$ cat config.mk
export PLATFORM = ihp-sg13g2
export DESIGN_NAME = dram_cycle_scheduler
export DESIGN_NICKNAME = d
export VERILOG_FILES = /design/src/rtl/dram_pkg.sv /design/src/rtl/dram_rfsh_timer.sv /design/src/rtl/dram_cycle_scheduler.sv
export SDC_FILE = /design/constraint.sdc
export NUM_CORES = 1
export LEC_CHECK = 0
export ABC_AREA = 1
export ABC_CLOCK_PERIOD_IN_PS = 2500
export CAP_MARGIN = 30
export CORE_UTILIZATION = 30
export DETAILED_ROUTE_END_ITERATION = 10
export DONT_BUFFER_PORTS = 1
export GPL_TIMING_DRIVEN = 0
export PLACE_DENSITY_LB_ADDON = 0.08
export SETUP_SLACK_MARGIN = 0.5
export SLEW_MARGIN = 20
export SYNTH_ARGS = -nofsm -noshare
export SYNTH_HDL_FRONTEND = slang
export SYNTH_SLANG_ARGS = --single-unit
$ cat constraint.sdc
create_clock -name clk -period 2.5 [get_ports clk]
set_input_delay 0.375 -clock clk [delete_from_list [all_inputs] [get_ports clk]]
set_output_delay 0.375 -clock clk [all_outputs]
set_load 0.02 [all_outputs]
$ cat src/rtl/dram_pkg.sv
// Shared types and constants for the DRAM cycle scheduler: state encoding, bank geometry and
// refresh timing defaults.
package dram_pkg;

  localparam int unsigned NUM_BANKS             = 5;
  localparam int unsigned BANK_W                = 3;
  localparam int unsigned DEBT_W                = 3;
  localparam int unsigned DEF_RFSH_INTERVAL     = 109;
  localparam int unsigned DEF_PRECHARGE         = 1;
  localparam logic [DEBT_W-1:0] MAX_DEBT        = 3'd7;

  typedef enum logic [2:0] {
    StIdle,
    StAccRow,
    StAccCol,
    StAccCas,
    StRfCas,
    StRfRas1,
    StRfRas2,
    StPre
  } dram_state_e;

  // Lowest set bit wins, so a malformed bank_sel can never select two rows.
  function automatic logic [BANK_W-1:0] bank_idx(input logic [NUM_BANKS-1:0] sel);
    logic [BANK_W-1:0] idx;
    idx = '0;
    for (int i = NUM_BANKS - 1; i >= 0; i--) begin
      if (sel[i]) idx = BANK_W'(i);
    end
    return idx;
  endfunction

endpackage

$ cat src/rtl/dram_rfsh_timer.sv
// Refresh interval timer with a saturating count of owed refreshes and a sticky overflow flag.
module dram_rfsh_timer
  import dram_pkg::*;
#(
  parameter int unsigned RFSH_INTERVAL = DEF_RFSH_INTERVAL
) (
  input  logic              clk,
  input  logic              reset,
  input  logic              rfsh_done,
  output logic [DEBT_W-1:0] debt,
  output logic              debt_full,
  output logic              rfsh_overflow
);

  localparam int unsigned CntW = (RFSH_INTERVAL > 1) ? $clog2(RFSH_INTERVAL) : 1;

  logic [CntW-1:0]   cnt_q, cnt_d;
  logic [DEBT_W-1:0] debt_q, debt_d;
  logic              ovf_q, ovf_d;
  logic              wrap;

  always_comb begin
    wrap   = (cnt_q == CntW'(RFSH_INTERVAL - 1));
    cnt_d  = wrap ? '0 : cnt_q + 1'b1;
    debt_d = debt_q;
    ovf_d  = ovf_q;
    // A request and a completion in the same cycle cancel out.
    if (wrap && !rfsh_done) begin
      if (debt_q == MAX_DEBT) ovf_d = 1'b1;
      else                    debt_d = debt_q + 1'b1;
    end else if (rfsh_done && !wrap && debt_q != '0) begin
      debt_d = debt_q - 1'b1;
    end
  end

  always_ff @(posedge clk or negedge reset) begin
    if (!reset) begin
      cnt_q  <= '0;
      debt_q <= '0;
      ovf_q  <= 1'b0;
    end else begin
      cnt_q  <= cnt_d;
      debt_q <= debt_d;
      ovf_q  <= ovf_d;
    end
  end

  assign debt          = debt_q;
  assign debt_full     = (debt_q == MAX_DEBT);
  assign rfsh_overflow = ovf_q;

endmodule

$ cat src/rtl/dram_cycle_scheduler.sv
// DRAM strobe sequencer: arbitrates CPU accesses against CAS-before-RAS refresh and drives
// registered RAS/CAS strobes and the row/column mux select.
module dram_cycle_scheduler
  import dram_pkg::*;
#(
  parameter int unsigned RFSH_INTERVAL = DEF_RFSH_INTERVAL,
  parameter int unsigned PRECHARGE     = DEF_PRECHARGE
) (
  input  logic                 clk,
  input  logic                 reset,
  input  logic                 as_n,
  input  logic                 uds_n,
  input  logic                 lds_n,
  input  logic [NUM_BANKS-1:0] bank_sel,
  input  logic                 mem_sel,
  output logic [NUM_BANKS-1:0] ras_n,
  output logic                 lcas_n,
  output logic                 ucas_n,
  output logic                 mux_sel,
  output logic                 acc_stall,
  output logic                 rfsh_overflow
);

  localparam int unsigned PreW = (PRECHARGE > 1) ? $clog2(PRECHARGE) : 1;

  dram_state_e          state_q, state_d;
  logic [BANK_W-1:0]    bank_q, bank_d;
  logic [BANK_W-1:0]    ptr_q, ptr_d;
  logic [PreW-1:0]      pre_cnt_q, pre_cnt_d;
  logic [NUM_BANKS-1:0] ras_d;
  logic                 lcas_d, ucas_d, mux_d, stall_d;
  logic [DEBT_W-1:0]    debt;
  logic                 debt_full;
  logic                 rfsh_done;
  logic                 acc_req;

  assign acc_req   = !as_n && mem_sel && (|bank_sel);
  assign rfsh_done = (state_q == StRfRas2);

  dram_rfsh_timer #(
    .RFSH_INTERVAL(RFSH_INTERVAL)
  ) u_rfsh_timer (
    .clk          (clk),
    .reset        (reset),
    .rfsh_done    (rfsh_done),
    .debt         (debt),
    .debt_full    (debt_full),
    .rfsh_overflow(rfsh_overflow)
  );

  always_comb begin
    state_d   = state_q;
    bank_d    = bank_q;
    ptr_d     = ptr_q;
    pre_cnt_d = pre_cnt_q;
    unique case (state_q)
      StIdle: begin
        if (debt_full) begin
          state_d = StRfCas;
        end else if (acc_req) begin
          state_d = StAccRow;
          bank_d  = bank_idx(bank_sel);
        end else if (debt != '0 && as_n) begin
          state_d = StRfCas;
        end
      end
      StAccRow: state_d = as_n ? StPre : StAccCol;
      StAccCol: state_d = as_n ? StPre : StAccCas;
      StAccCas: if (as_n) state_d = StPre;
      StRfCas:  state_d = StRfRas1;
      StRfRas1: state_d = StRfRas2;
      StRfRas2: begin
        state_d = StPre;
        ptr_d   = (ptr_q == BANK_W'(NUM_BANKS - 1)) ? '0 : ptr_q + 1'b1;
      end
      StPre: begin
        if (pre_cnt_q == PreW'(PRECHARGE - 1)) begin
          state_d   = StIdle;
          pre_cnt_d = '0;
        end else begin
          pre_cnt_d = pre_cnt_q + 1'b1;
        end
      end
      default: state_d = StIdle;
    endcase
  end

  // Strobes are decoded from the next state so every output leaves a flop.
  always_comb begin
    ras_d  = '1;
    lcas_d = 1'b1;
    ucas_d = 1'b1;
    mux_d  = 1'b0;
    unique case (state_d)
      StAccRow, StAccCol, StAccCas: begin
        for (int i = 0; i < NUM_BANKS; i++) begin
          if (BANK_W'(i) == bank_d) ras_d[i] = 1'b0;
        end
        mux_d = (state_d != StAccRow);
        if (state_d == StAccCas) begin
          lcas_d = lds_n;
          ucas_d = uds_n;
        end
      end
      StRfCas: begin
        lcas_d = 1'b0;
        ucas_d = 1'b0;
      end
      StRfRas1, StRfRas2: begin
        for (int i = 0; i < NUM_BANKS; i++) begin
          if (BANK_W'(i) == ptr_q) ras_d[i] = 1'b0;
        end
        lcas_d = 1'b0;
        ucas_d = 1'b0;
      end
      default: ;
    endcase
    stall_d = acc_req && !(state_d inside {StAccRow, StAccCol, StAccCas});
  end

  always_ff @(posedge clk or negedge reset) begin
    if (!reset) begin
      state_q   <= StIdle;
      bank_q    <= '0;
      ptr_q     <= '0;
      pre_cnt_q <= '0;
      ras_n     <= '1;
      lcas_n    <= 1'b1;
      ucas_n    <= 1'b1;
      mux_sel   <= 1'b0;
      acc_stall <= 1'b0;
    end else begin
      state_q   <= state_d;
      bank_q    <= bank_d;
      ptr_q     <= ptr_d;
      pre_cnt_q <= pre_cnt_d;
      ras_n     <= ras_d;
      lcas_n    <= lcas_d;
      ucas_n    <= ucas_d;
      mux_sel   <= mux_d;
      acc_stall <= stall_d;
    end
  end

endmodule

-- Word level (Yosys, flattened, before mapping)
Cells that the tools add are included.
- output and inout port bits: 10
- register bits after elaboration: 30
- reductions and logical operators: 23
- $add $sub $neg: 5
- eq/ne operators: 26
- mux-type cells: 38
- operators by type and width (cell ; number):
    $mux W3 ; 19
    $eq A3 B3 Y1 const B ; 9
    $pmux W3 S8 ; 1
    $mux W1 ; 14
    $eq A2 B3 Y1 const A ; 4
    $eq A3 B2 Y1 const B ; 4
    $pmux W5 S2 ; 1
    $logic_not A3 Y1 ; 3
    $add A7 B1 Y7 const B ; 1
    $eq A7 B7 Y1 const B ; 1
    $logic_and A1 B1 Y1 ; 7
    $mux W7 ; 1
    $add A3 B1 Y3 const B ; 2
    $eq A1 B3 Y1 const A ; 2
    $eq A3 B1 Y1 const B ; 2
    $eq A3 B3 Y1 const A ; 2
    $reduce_bool A3 Y1 ; 2
    $reduce_or A3 Y1 ; 2
    $reduce_or A5 Y1 ; 1
    $logic_not A1 Y1 ; 4
    $pmux W1 S2 ; 2
    $reduce_and A2 Y1 ; 2
    $ne A3 B1 Y1 const B ; 1
    $sub A3 B1 Y3 const B ; 1
    4 further kinds ; 4

-- Longest topological paths before layout
Gate-level depths: netlist of the first run.
- depth in word-level cells: 11
- mapped depth: 10
- depth with buffers taken out: 9

-- Hierarchy
Synthesis of the first run repeated with hierarchy kept, for this count alone.
- cells, all modules: 194
- area, all modules: 2768.8 µm²
- by module, submodules not included (module ; seq. area each (µm²) ; area each (µm²) ; cells each ; instances):
    dram_cycle_scheduler ; 881.8 ; 1803.5 ; 135 ; 1
    dram_rfsh_timer ; 538.9 ; 965.3 ; 59 ; 1

-- Worst setup path before layout of the first run
OpenSTA, ideal clock, no wires.
- path kind: input -> register
- start point: in mem_sel
- end point: reg ras_n[0]
- arrival time: 979 ps
- setup time: 123 ps
- stages on the path: 6
- path slack: 1397 ps
- path through: nor2b_1 -> nor2b_1 -> nand3_1 -> nand2_2 -> nand3_1 -> a21oi_1
- longest elaborated chain between the ends: 8
- elaborated cells on any way between the ends: 18
- ends and longest elaborated chain (item ; line ; text):
    from (decl) ; dram_cycle_scheduler.sv:15 ; input logic mem_sel,
    $logic_and A1 B1 Y1 * (2 in series) ; dram_cycle_scheduler.sv:37 ; assign acc_req = !as_n && mem_sel && (|bank_sel);
    $mux W3 ; dram_cycle_scheduler.sv:60 ; end else if (acc_req) begin
    $mux W3 ; dram_cycle_scheduler.sv:58 ; if (debt_full) begin
    $pmux W3 S8 or $mux W3 (tied branches) ; dram_cycle_scheduler.sv:56 ; unique case (state_q)
    $eq A3 B2 Y1, or another cell as far along ; dram_cycle_scheduler.sv:94 ; unique case (state_d)
    $reduce_or A3 Y1, or another cell as far along ; dram_cycle_scheduler.sv:94 ;
    $pmux W5 S2 * ; dram_cycle_scheduler.sv:94 ;
    to (signal assigned) ; dram_cycle_scheduler.sv:137 ; ras_n <= ras_d;
    to (decl) ; dram_cycle_scheduler.sv:16 ; output logic [NUM_BANKS-1:0] ras_n,
Every way passes the cells marked *; elsewhere a longest branch is shown, timed or not.
A chain may end at the register's enable or synchronous reset.

-- Final worst setup path of the first run
- start point: reg state_q[1]
- end point: reg ras_n[4]
- longest elaborated chain between the ends: 7
- elaborated cells on any way between the ends: 25
- ends and longest elaborated chain (item ; line ; text):
    from (decl) ; dram_cycle_scheduler.sv:26 ; dram_state_e state_q, state_d;
    from (signal assigned) ; dram_cycle_scheduler.sv:123 ; state_q <= StIdle;
    from (signal assigned) ; dram_cycle_scheduler.sv:133 ; state_q <= state_d;
    $mux W3 ; dram_cycle_scheduler.sv:63 ; end else if (debt != '0 && as_n) begin
    $mux W3 ; dram_cycle_scheduler.sv:60 ;
    $mux W3 ; dram_cycle_scheduler.sv:58 ;
    $pmux W3 S8 ; dram_cycle_scheduler.sv:56 ;
    $eq A3 B2 Y1, or another cell as far along ; dram_cycle_scheduler.sv:94 ;
    $reduce_or A3 Y1 or $reduce_or A2 Y1 (tied branches) ; dram_cycle_scheduler.sv:94 ;
    $pmux W5 S2 * ; dram_cycle_scheduler.sv:94 ;
Marks and branches as above.

==> flow_summary.yaml, run 1 <==
global_routing:
  grt_max_degree: 30
  grt_pass1_wl_um: 7010
  grt_antenna_before_repair: 0
  grt-ovfl-total: 0
  grt_pass1_vias: 1214
  grt_util_all_layers: 0.0387
outcome:
  status: "complete, no violations"
synth:
  ys_ff_latch: 29
  yosys.cell_types.count: 24
  syn_area_per_cell_um2: 15.0
  yosysSeqAreaShare: 0.517
  synth-warning-count: 1
  netlist_instances: 183
  syn-num-nets: 194
  syn_area_um2: 2750
setup_path:
  crit_type: "reg -> reg"
  crit_arrival_ns: 1.38
  worst-path-max-fanout: 8
  rr_endpoint: "ras_n[4]"
  r2r_setup_slack_ns: 1.20
  crit_slowest_cell: "dfrbpq_1"
  crit_chain: "nor2_2 -> nand2_2 -> nor2_2 -> nand3_1 -> buf_4 -> nand2b_2 -> buf_8 -> buf_1 -> a21oi_1 -> a21oi_1"
  cp_slowest_stage_delay_ns: 0.22
  critPathRequiredTime_ns: 2.59
  r2r_cells: 10
  regToRegStartpoint: "state_q[1]"
  cp-start-kind: "flop"
  critPathCaptureType: "flop"
clock_tree:
  clock-sinks: 29
  cts_made_buffers: 9
  cts_hold_buf: 0
  clock_path_buffers: 2
  cts_max_level: 3
  cts_tree: "built"
  clock_latency_ns: 0.22
  cts_resized: 0
  path_clk_slew_ns: 0.04
  post_cts.repair.setup_buffers: 0
  cts_root_buffer: "buf_4"
floorplan:
  taps: 0
  fp.dieW_um: 131
  die_h_um: 131
  core_area_um2: 8620
  dieArea_um2: 17100
  rows: 24
  io_pins: 21
  initial_core_util: 0.319
sta:
  fmax_mhz: 771
  finalHoldViolCount: 0
  setup_viol: 0
  rsz0062_at_grt: "false"
  timing.final.ws_setup_ns: 1.20
  slew_viol_final: 0
  period_needed_ns: 1.30
  tns_ns: 0
  min_period_over_period: 0.519
  slew-limit-headroom: 0.925
  finClkSkew_ns: 0.00886
  worst_pin_slew_ns: 0.189
  drv_fanout: 0
routing:
  ant_nets: 0
  viasPerCell: 5.79
  dr.pass1.iters: 4
  wirelength_um: 4320
  drtIter0Drc: 18
  dr_total_vias: 1135
  drc: 0
  post_drt_wl_per_cell_um: 22.0
cells_and_area:
  n_antenna_cell: 0
  stdcell_area_um2: 2900
  area_growth_pct: 5.61
  nNetsFinal: 206
  drive_gt1_frac: 0.158
  nFillCells: 594
placed_design:
  pre_cts_slack_ns: 1.14
  io_buffers: 0
  dpl.hpwl_um: 3230
  dpl_cell_area_um2: 2760
  gp_congestion: 0.516
job:
  max_cap_violations: 0
power:
  p_leak_nw: 363
  ir_drop_v: 0.00432
  p_per_area_nw_per_um2: 481
hold_path:
  hp-class: "in -> async"
## layout make-up
class                           count  area (µm²)  area share
Buffer                              2        38.1      0.0131
Timing Repair Buffer                1        7.26     0.00250
Inverter                           31         172      0.0594
Multi-Input combinational cell    121        1120       0.385
Clock buffer                        9         131      0.0450
Clock inverter                      3        16.3     0.00563
Sequential cell                    29        1420       0.489
## per-stage QoR
step,util,hold WS [ns],instances,power (mW)
global placement,0.319,0.278,183,1.16
finish,0.337,0.247,196,1.40
CTS,0.337,0.244,196,1.41
global route,0.337,0.226,196,1.48
floorplan,-,0.256,183,1.09
detailed placement,0.320,0.280,184,1.16
## Yosys cell counts (all sizes together)
cell type  count  area [µm²]
inv           31         172
and2           2        18.1
nand2         29         236
nand3         12         109
nand2b         5        56.2
xor2           3        43.5
nor2b          5        49.0
nand3b         3        38.1
nand4          2        21.8
nor3           7        63.5
o21ai          8        72.6
nor2          25         200
a21o           2        25.4
a21oi         17         171
buf            2        38.1
dfrbpq        29        1420
xnor2          1        14.5
## sequential cells by signal, summed over array words and instances (netlist names)
register,flops
u_rfsh_timer.cnt_q,7
ras_n,5
bank_q,3
ptr_q,3
state_q,3
u_rfsh_timer.debt,3
acc_stall,1
lcas_n,1
mux_sel,1
u_rfsh_timer.rfsh_overflow,1
ucas_n,1
## per-layer routing
| metal | wire length [µm] | vias up | share of wire | track usage |
|---|---|---|---|---|
| Metal1 | - | 625 | - | - |
| Metal2 | 2080 | 504 | 0.48 | 0.0837 |
| Metal3 | 2220 | 6 | 0.51 | 0.0722 |
| Metal4 | 19 | 0 | 0.0044 | 0 |
| Metal5 | 0 | - | 0 | 0 |
## worst max-delay path by stage
stage | cells after the start | from | slack (ns) | to
5_1_grt | 10 | state_q[1] | 1.07 | ras_n[4]
2_1_floorplan | 6 | mem_sel | 1.40 | ras_n[0]
3_5_place_dp | 9 | bank_sel[0] | 1.14 | ras_n[4]
4_1_cts | 10 | state_q[1] | 1.20 | ras_n[4]
6_report | 10 | state_q[1] | 1.20 | ras_n[4]
3_3_place_gp | 6 | mem_sel | 1.22 | ras_n[0]
## power breakdown
group	switching (mW)	internal, mW
registers	0.0444	0.784
logic	0.210	0.109
clock network	0.113	0.135
total	0.368	1.03
## worst max-delay path: cells and delay by family (launching register included)
family                 cells  cell delay (ns)
AOI/OAI and AO/OA          2             0.15
buffers and inverters      3             0.37
and+or+nand+nor            5             0.44
DFF                        1             0.22
## logic make-up after synthesis
| group | count (synthesis) | share of synthesized area |
|---|---|---|
| AO/OA/AOI/OAI | 27 | 0.0977 |
| XOR/XNOR | 4 | 0.0211 |
| flip-flops | 29 | 0.517 |
| buffers and inverters | 33 | 0.0766 |
| AND/OR/NAND/NOR | 90 | 0.288 |
## cell usage in the layout (no fill, tap or decap)
cell / count
inv_1: 32
nand2b_2: 2
nand4_1: 2
buf_1: 1
nor2b_1: 4
a21oi_1: 14
nand2_1: 22
o21ai_1: 8
nor2_1: 20
nand3_1: 12
xnor2_1: 1
buf_8: 1
nor2_2: 5
and2_1: 2
nand2b_1: 3
dfrbpq_1: 29
nor3_1: 7
a21o_1: 2
nand3b_1: 3
nand2_2: 7
a21oi_2: 3
nor2b_2: 1
xor2_1: 3
buf_4: 10
inv_2: 2
No activity file was read; power rests on OpenSTA's default activity.
==> run 2: changes to the inputs <==
--- a/config.mk
+++ b/config.mk
@@ -6,7 +6,7 @@
 export NUM_CORES = 1
 export LEC_CHECK = 0
 export ABC_AREA = 1
-export ABC_CLOCK_PERIOD_IN_PS = 2500
+export ABC_CLOCK_PERIOD_IN_PS = 1200
 export CAP_MARGIN = 30
 export CORE_UTILIZATION = 30
 export DETAILED_ROUTE_END_ITERATION = 10
==> constraint.sdc (replaced) <==
create_clock -name clk -period 1.2 [get_ports clk]
set_input_delay 0.18 -clock clk [delete_from_list [all_inputs] [get_ports clk]]
set_output_delay 0.18 -clock clk [all_outputs]
set_load 0.02 [all_outputs]
==> run 2 against run 1 <==
Against the previous run: sequential share of layout area shrank 7.8 points; critical path depth is the same; maximum frequency grew 26%; largest power group unchanged; total power grew 130%; critical endpoint unchanged; highest routed layer unchanged; largest cell class unchanged; clock power grew 130%.
==> flow_summary.yaml, run 2 (synthesis results as in run 1) <==
cells_and_area:
  area_growth_pct: 27.2
  drive_gt1_frac: 0.346
  stdcell_area_um2: 3500
  regMostFlops: "u_rfsh_timer.cnt_q"
  n_antenna_cell: 0
  nNetsFinal: 250
  layout.cells.non_filler: 243
  final_util: 0.406
  layout_common_cells: "35 x buf_1, 22 x inv_1, 20 x dfrbpq_1, 17 x nand2_2, 16 x nor2_1"
  reg_top3: "u_rfsh_timer.cnt_q (7), ras_n (5)"
  final_common_cell: "buf_1"
  largest_register_ff_count: 7
  nFillCells: 552
routing:
  wl_metal3_um: 2120
  ant_nets: 0
  drtIter0Drc: 41
  viasPerCell: 5.31
  wirelength_um: 4910
  post_drt_wl_per_cell_um: 20.2
  drc: 0
  dr.pass1.iters: 4
  metal4_length_um: 73
  wl_metal2_um: 2720
  dr_total_vias: 1291
clock_tree:
  clock_latency_ns: 0.22
  path_clk_slew_ns: 0.04
  clock_path_buffers: 2
  cts_max_level: 3
  clock-sinks: 29
  cts_hold_buf: 0
  cts_root_buffer: "buf_4"
  cts_tree: "built"
  cts_made_buffers: 9
placed_design:
  io_buffers: 0
  dpl_cell_area_um2: 2810
  dpl.hpwl_um: 3260
  gp_congestion: 0.508
  dp.cells: 184
setup_path:
  crit_type: "reg -> reg"
  cp.buffers_inverters: 3
  cp-start-kind: "flop"
  crit_arrival_ns: 1.13
  crit_cells: 10
  crit_slowest_cell: "dfrbpq_2"
  critPathCaptureType: "flop"
  cp_slowest_stage_delay_ns: 0.19
  crit_chain: "nand2_2 -> nor2b_2 -> nor2_2 -> nand3_1 -> buf_4 -> nand2b_2 -> buf_8 -> buf_16 -> a21oi_1 -> a21oi_1"
  critPathRequiredTime_ns: 1.30
  r2r_cells: 10
  crit_family: "simple AND/OR/NAND/NOR gates"
  cp_common_cell: "a21oi_1"
  worst-path-max-fanout: 8
  r2r_setup_slack_ns: 0.17
power:
  ir_drop_v: 0.00599
  power_mw: 3.21
  p_leak_nw: 338
  p_per_area_nw_per_um2: 918
sta:
  min_period_over_period: 0.855
  slew-limit-headroom: 0.931
  finalHoldViolCount: 0
  setup_viol: 0
  finClkSkew_ns: 0.00424
  tns_ns: 0
  fmax_mhz: 974
  worst_pin_slew_ns: 0.173
  period_needed_ns: 1.03
  slew_viol_final: 0
  rsz0062_at_grt: "true"
  drv_fanout: 0
global_routing:
  grt_pass1_vias: 1301
  grt-ovfl-total: 0
  grt_pass1_wl_um: 7820
  grt_util_all_layers: 0.0428
  grt_antenna_before_repair: 0
  grt_max_degree: 30
floorplan:
  taps: 0
  io_pins: 21
  fp.dieW_um: 131
  dieArea_um2: 17100
  die_h_um: 131
  initial_core_util: 0.319
  rows: 24
  core_area_um2: 8620
job:
  max_cap_violations: 0
outcome:
  status: "complete, no violations"
hold_path:
  hp-class: "in -> async"
run 2: final timing paths:
path,to,startpoint
min in group clk,mux_sel,as_n
max in group asynchronous,ras_n[0],reset
hold reg to reg,u_rfsh_timer.debt[2],u_rfsh_timer.debt[2]
hold / removal,lcas_n,reset
setup reg to reg,ras_n[4],u_rfsh_timer.debt[1]
setup / recovery,ras_n[4],u_rfsh_timer.debt[1]
run 2: routing by layer:
layer	vias to the layer above	global-route usage	part of all wire
Metal2	551	0.106	0.55
Metal3	17	0.0701	0.43
Metal1	723	-	-
Metal4	0	0	0.015
Metal5	-	0	0
run 2: repair_timing:
item                                    CTS  global route
pin swaps                                17            12
resized for setup                        20            23
setup buffers                            32            12
endpoints found under the setup margin   25            34
run 2: worst register-to-register path, delay by kind of cell, from the launching register on:
kind            cells  stage delay [ns]
compound gates      2             0.13
buf+inv             3             0.28
flops               1             0.19
simple gates        5             0.32
run 2: area by class of cell:
class / instances / area (µm²) / area share
Clock buffer: 12 / 152 / 0.0436
Multi-Input combinational cell: 121 / 1210 / 0.346
Sequential cell: 29 / 1440 / 0.411
Inverter: 31 / 198 / 0.0566
Clock inverter: 3 / 16.3 / 0.00467
Timing Repair Buffer: 45 / 445 / 0.127
Buffer: 2 / 38.1 / 0.0109
run 2: report_power, final:
group          internal, mW  switching [mW]
sequential             1.65          0.0991
combinational         0.390           0.515
clock                 0.309           0.249
total                  2.34           0.863
run 2: metrics by stage:
step	setup slack [ns]	hold WS (ns)
detailed placement	-0.105	0.265
finish	0.173	0.0464
global route	0.0881	0.0216
global placement	0.0729	0.263
CTS	0.176	0.0337
floorplan	0.214	0.252
==> run 3: changes to the inputs <==
--- a/config.mk
+++ b/config.mk
@@ -11,7 +11,6 @@
 export CORE_UTILIZATION = 30
 export DETAILED_ROUTE_END_ITERATION = 10
 export DONT_BUFFER_PORTS = 1
-export GPL_TIMING_DRIVEN = 0
 export PLACE_DENSITY_LB_ADDON = 0.08
 export SETUP_SLACK_MARGIN = 0.5
 export SLEW_MARGIN = 20
==> run 3 against run 2 <==
Against the previous run: sequential cell count stayed put; count of clock-buffer cells in the layout is 1 higher; sequential power hardly changed; critical path depth stayed put; worst setup slack better by 0.017 ns; register-to-register slack better by 0.02 ns; sequential share of layout area is 0.60 points higher; die area stayed put; combinational power is 5.0% lower.
==> flow_summary.yaml, run 3 (synthesis results as in run 1) <==
sta:
  finClkSkew_ns: 0.0110
  period_needed_ns: 1.01
  rsz0062_at_grt: "true"
  tns_ns: 0
  fmax_mhz: 990
  drv_fanout: 0
  min_period_over_period: 0.841
  setup_viol: 0
  worst_pin_slew_ns: 0.198
  finalHoldViolCount: 0
  slew_viol_final: 0
  slew-limit-headroom: 0.921
global_routing:
  grt_antenna_before_repair: 0
  grt-ovfl-total: 0
  grt_max_degree: 30
  grt_util_all_layers: 0.0435
  grt_pass1_vias: 1285
  grt_pass1_wl_um: 7960
clock_tree:
  clock_path_buffers: 2
  path_clk_slew_ns: 0.04
  cts_hold_buf: 0
  clock-sinks: 29
  cts_max_level: 3
  cts_made_buffers: 9
  cts_tree: "built"
  clock_latency_ns: 0.23
  cts_root_buffer: "buf_4"
setup_path:
  worst-path-max-fanout: 7
  crit_path_end: "ras_n[1]"
  crit_chain: "nor2_2 -> nand2_2 -> nor2_2 -> nand3_1 -> buf_4 -> nand2_2 -> nand2_2 -> nor2_2 -> nand2_2 -> a21oi_2"
  crit_arrival_ns: 1.11
  rr_endpoint: "ras_n[1]"
  regToRegStartpoint: "state_q[0]"
  critPathCaptureType: "flop"
  crit_type: "reg -> reg"
  r2r_cells: 10
  cp-start-kind: "flop"
  cp_common_cell: "nand2_2"
  crit_slowest_cell: "dfrbpq_2"
  critPathRequiredTime_ns: 1.30
  r2r_setup_slack_ns: 0.19
  cp_slowest_stage_delay_ns: 0.20
  crit_start: "state_q[0]"
cells_and_area:
  layout_common_cells: "38 x buf_1, 23 x inv_1, 21 x dfrbpq_1, 16 x nand2_2, 16 x nor2_1"
  reg_top3: "u_rfsh_timer.cnt_q (7), ras_n (5)"
  n_antenna_cell: 0
  regMostFlops: "u_rfsh_timer.cnt_q"
  largest_register_ff_count: 7
  final_common_cell: "buf_1"
  drive_gt1_frac: 0.332
  nFillCells: 564
  final_util: 0.399
  layout.cells.non_filler: 244
  nNetsFinal: 250
  area_growth_pct: 25.2
floorplan:
  dieArea_um2: 17100
  die_h_um: 131
  initial_core_util: 0.319
  core_area_um2: 8620
  io_pins: 21
  taps: 0
  rows: 24
  fp.dieW_um: 131
routing:
  post_drt_wl_per_cell_um: 21.0
  viasPerCell: 5.43
  wl_metal3_um: 2260
  wl_metal2_um: 2780
  dr.pass1.iters: 4
  ant_nets: 0
  metal4_length_um: 77
  drc: 0
  dr_total_vias: 1326
  wirelength_um: 5120
  drtIter0Drc: 58
power:
  p_seq_frac: 0.548
  ir_drop_v: 0.00566
  clkPwrFrac: 0.182
  swShare: 0.279
  p_switching_uw: 890
  combPwrFrac: 0.270
  power_mw: 3.18
  p_per_area_nw_per_um2: 925
  p_leak_nw: 338
  p_int_mw: 2.29
placed_design:
  dpl.hpwl_um: 3350
  gp_congestion: 0.487
  io_buffers: 0
  dp.cells: 186
hold_path:
  hp-class: "in -> async"
job:
  max_cap_violations: 0
outcome:
  status: "complete, no violations"
run 3: changes by cell type in the layout (fill, tap and decap cells not counted), sizes merged:
cell | before | now
buf | 59 | 60
run 3: repair_timing:
action / in CTS / in global routing
cloned: 0 / 0
resized for setup: 21 / 17
pin swaps: 19 / 12
setup endpoints to repair: 25 / 33
setup buffers: 33 / 9
run 3: worst min-delay path by stage:
stage	startpoint	to
floorplan	u_rfsh_timer.cnt_q[0]	u_rfsh_timer.cnt_q[0]
global placement	u_rfsh_timer.cnt_q[0]	u_rfsh_timer.cnt_q[0]
detailed placement	u_rfsh_timer.cnt_q[0]	u_rfsh_timer.cnt_q[0]
CTS	reset	ucas_n
global route	reset	mux_sel
finish	reset	mux_sel
run 3: worst max-delay path, delay by kind of cell (launching register included):
family | cells | cell delay, ns
flops | 1 | 0.20
simple gates | 8 | 0.51
buf+inv | 1 | 0.11
compound gates | 1 | 0.06
run 3: area by class of cell:
class,count,area (µm²),share of cell area
clock buffers,13,160,0.0464
clock inverters,3,16.3,0.00474
flip-flops and latches,29,1440,0.417
multi-input cells,121,1220,0.353
repair buffers,47,419,0.122
inverters,31,196,0.0569
run 3: power by group through the flow:
stage	clock (mW)	sequential [mW]	combinational [mW]
after detailed placement	0	1.75	0.692
after floorplan	0	1.73	0.575
after CTS	0.603	1.73	0.834
after global routing	0.646	1.76	0.964
final	0.581	1.74	0.860
after global placement	0	1.75	0.700
run 3: metal layers:
layer	track usage	vias up	part of all wire
Metal5	0	-	0
Metal4	0	0	0.015
Metal3	0.0697	8	0.44
Metal2	0.109	599	0.54
Metal1	-	719	-
run 3: per-stage QoR:
step | hold slack, ns | cell area, µm² | worst slack [ns]
floorplan | 0.252 | 2810 | 0.214
global placement | 0.266 | 2810 | 0.0818
detailed placement | 0.266 | 2810 | 0.0887
CTS | 0.0454 | 3300 | 0.191
global route | 0.0266 | 3440 | 0.103
finish | 0.0474 | 3440 | 0.190
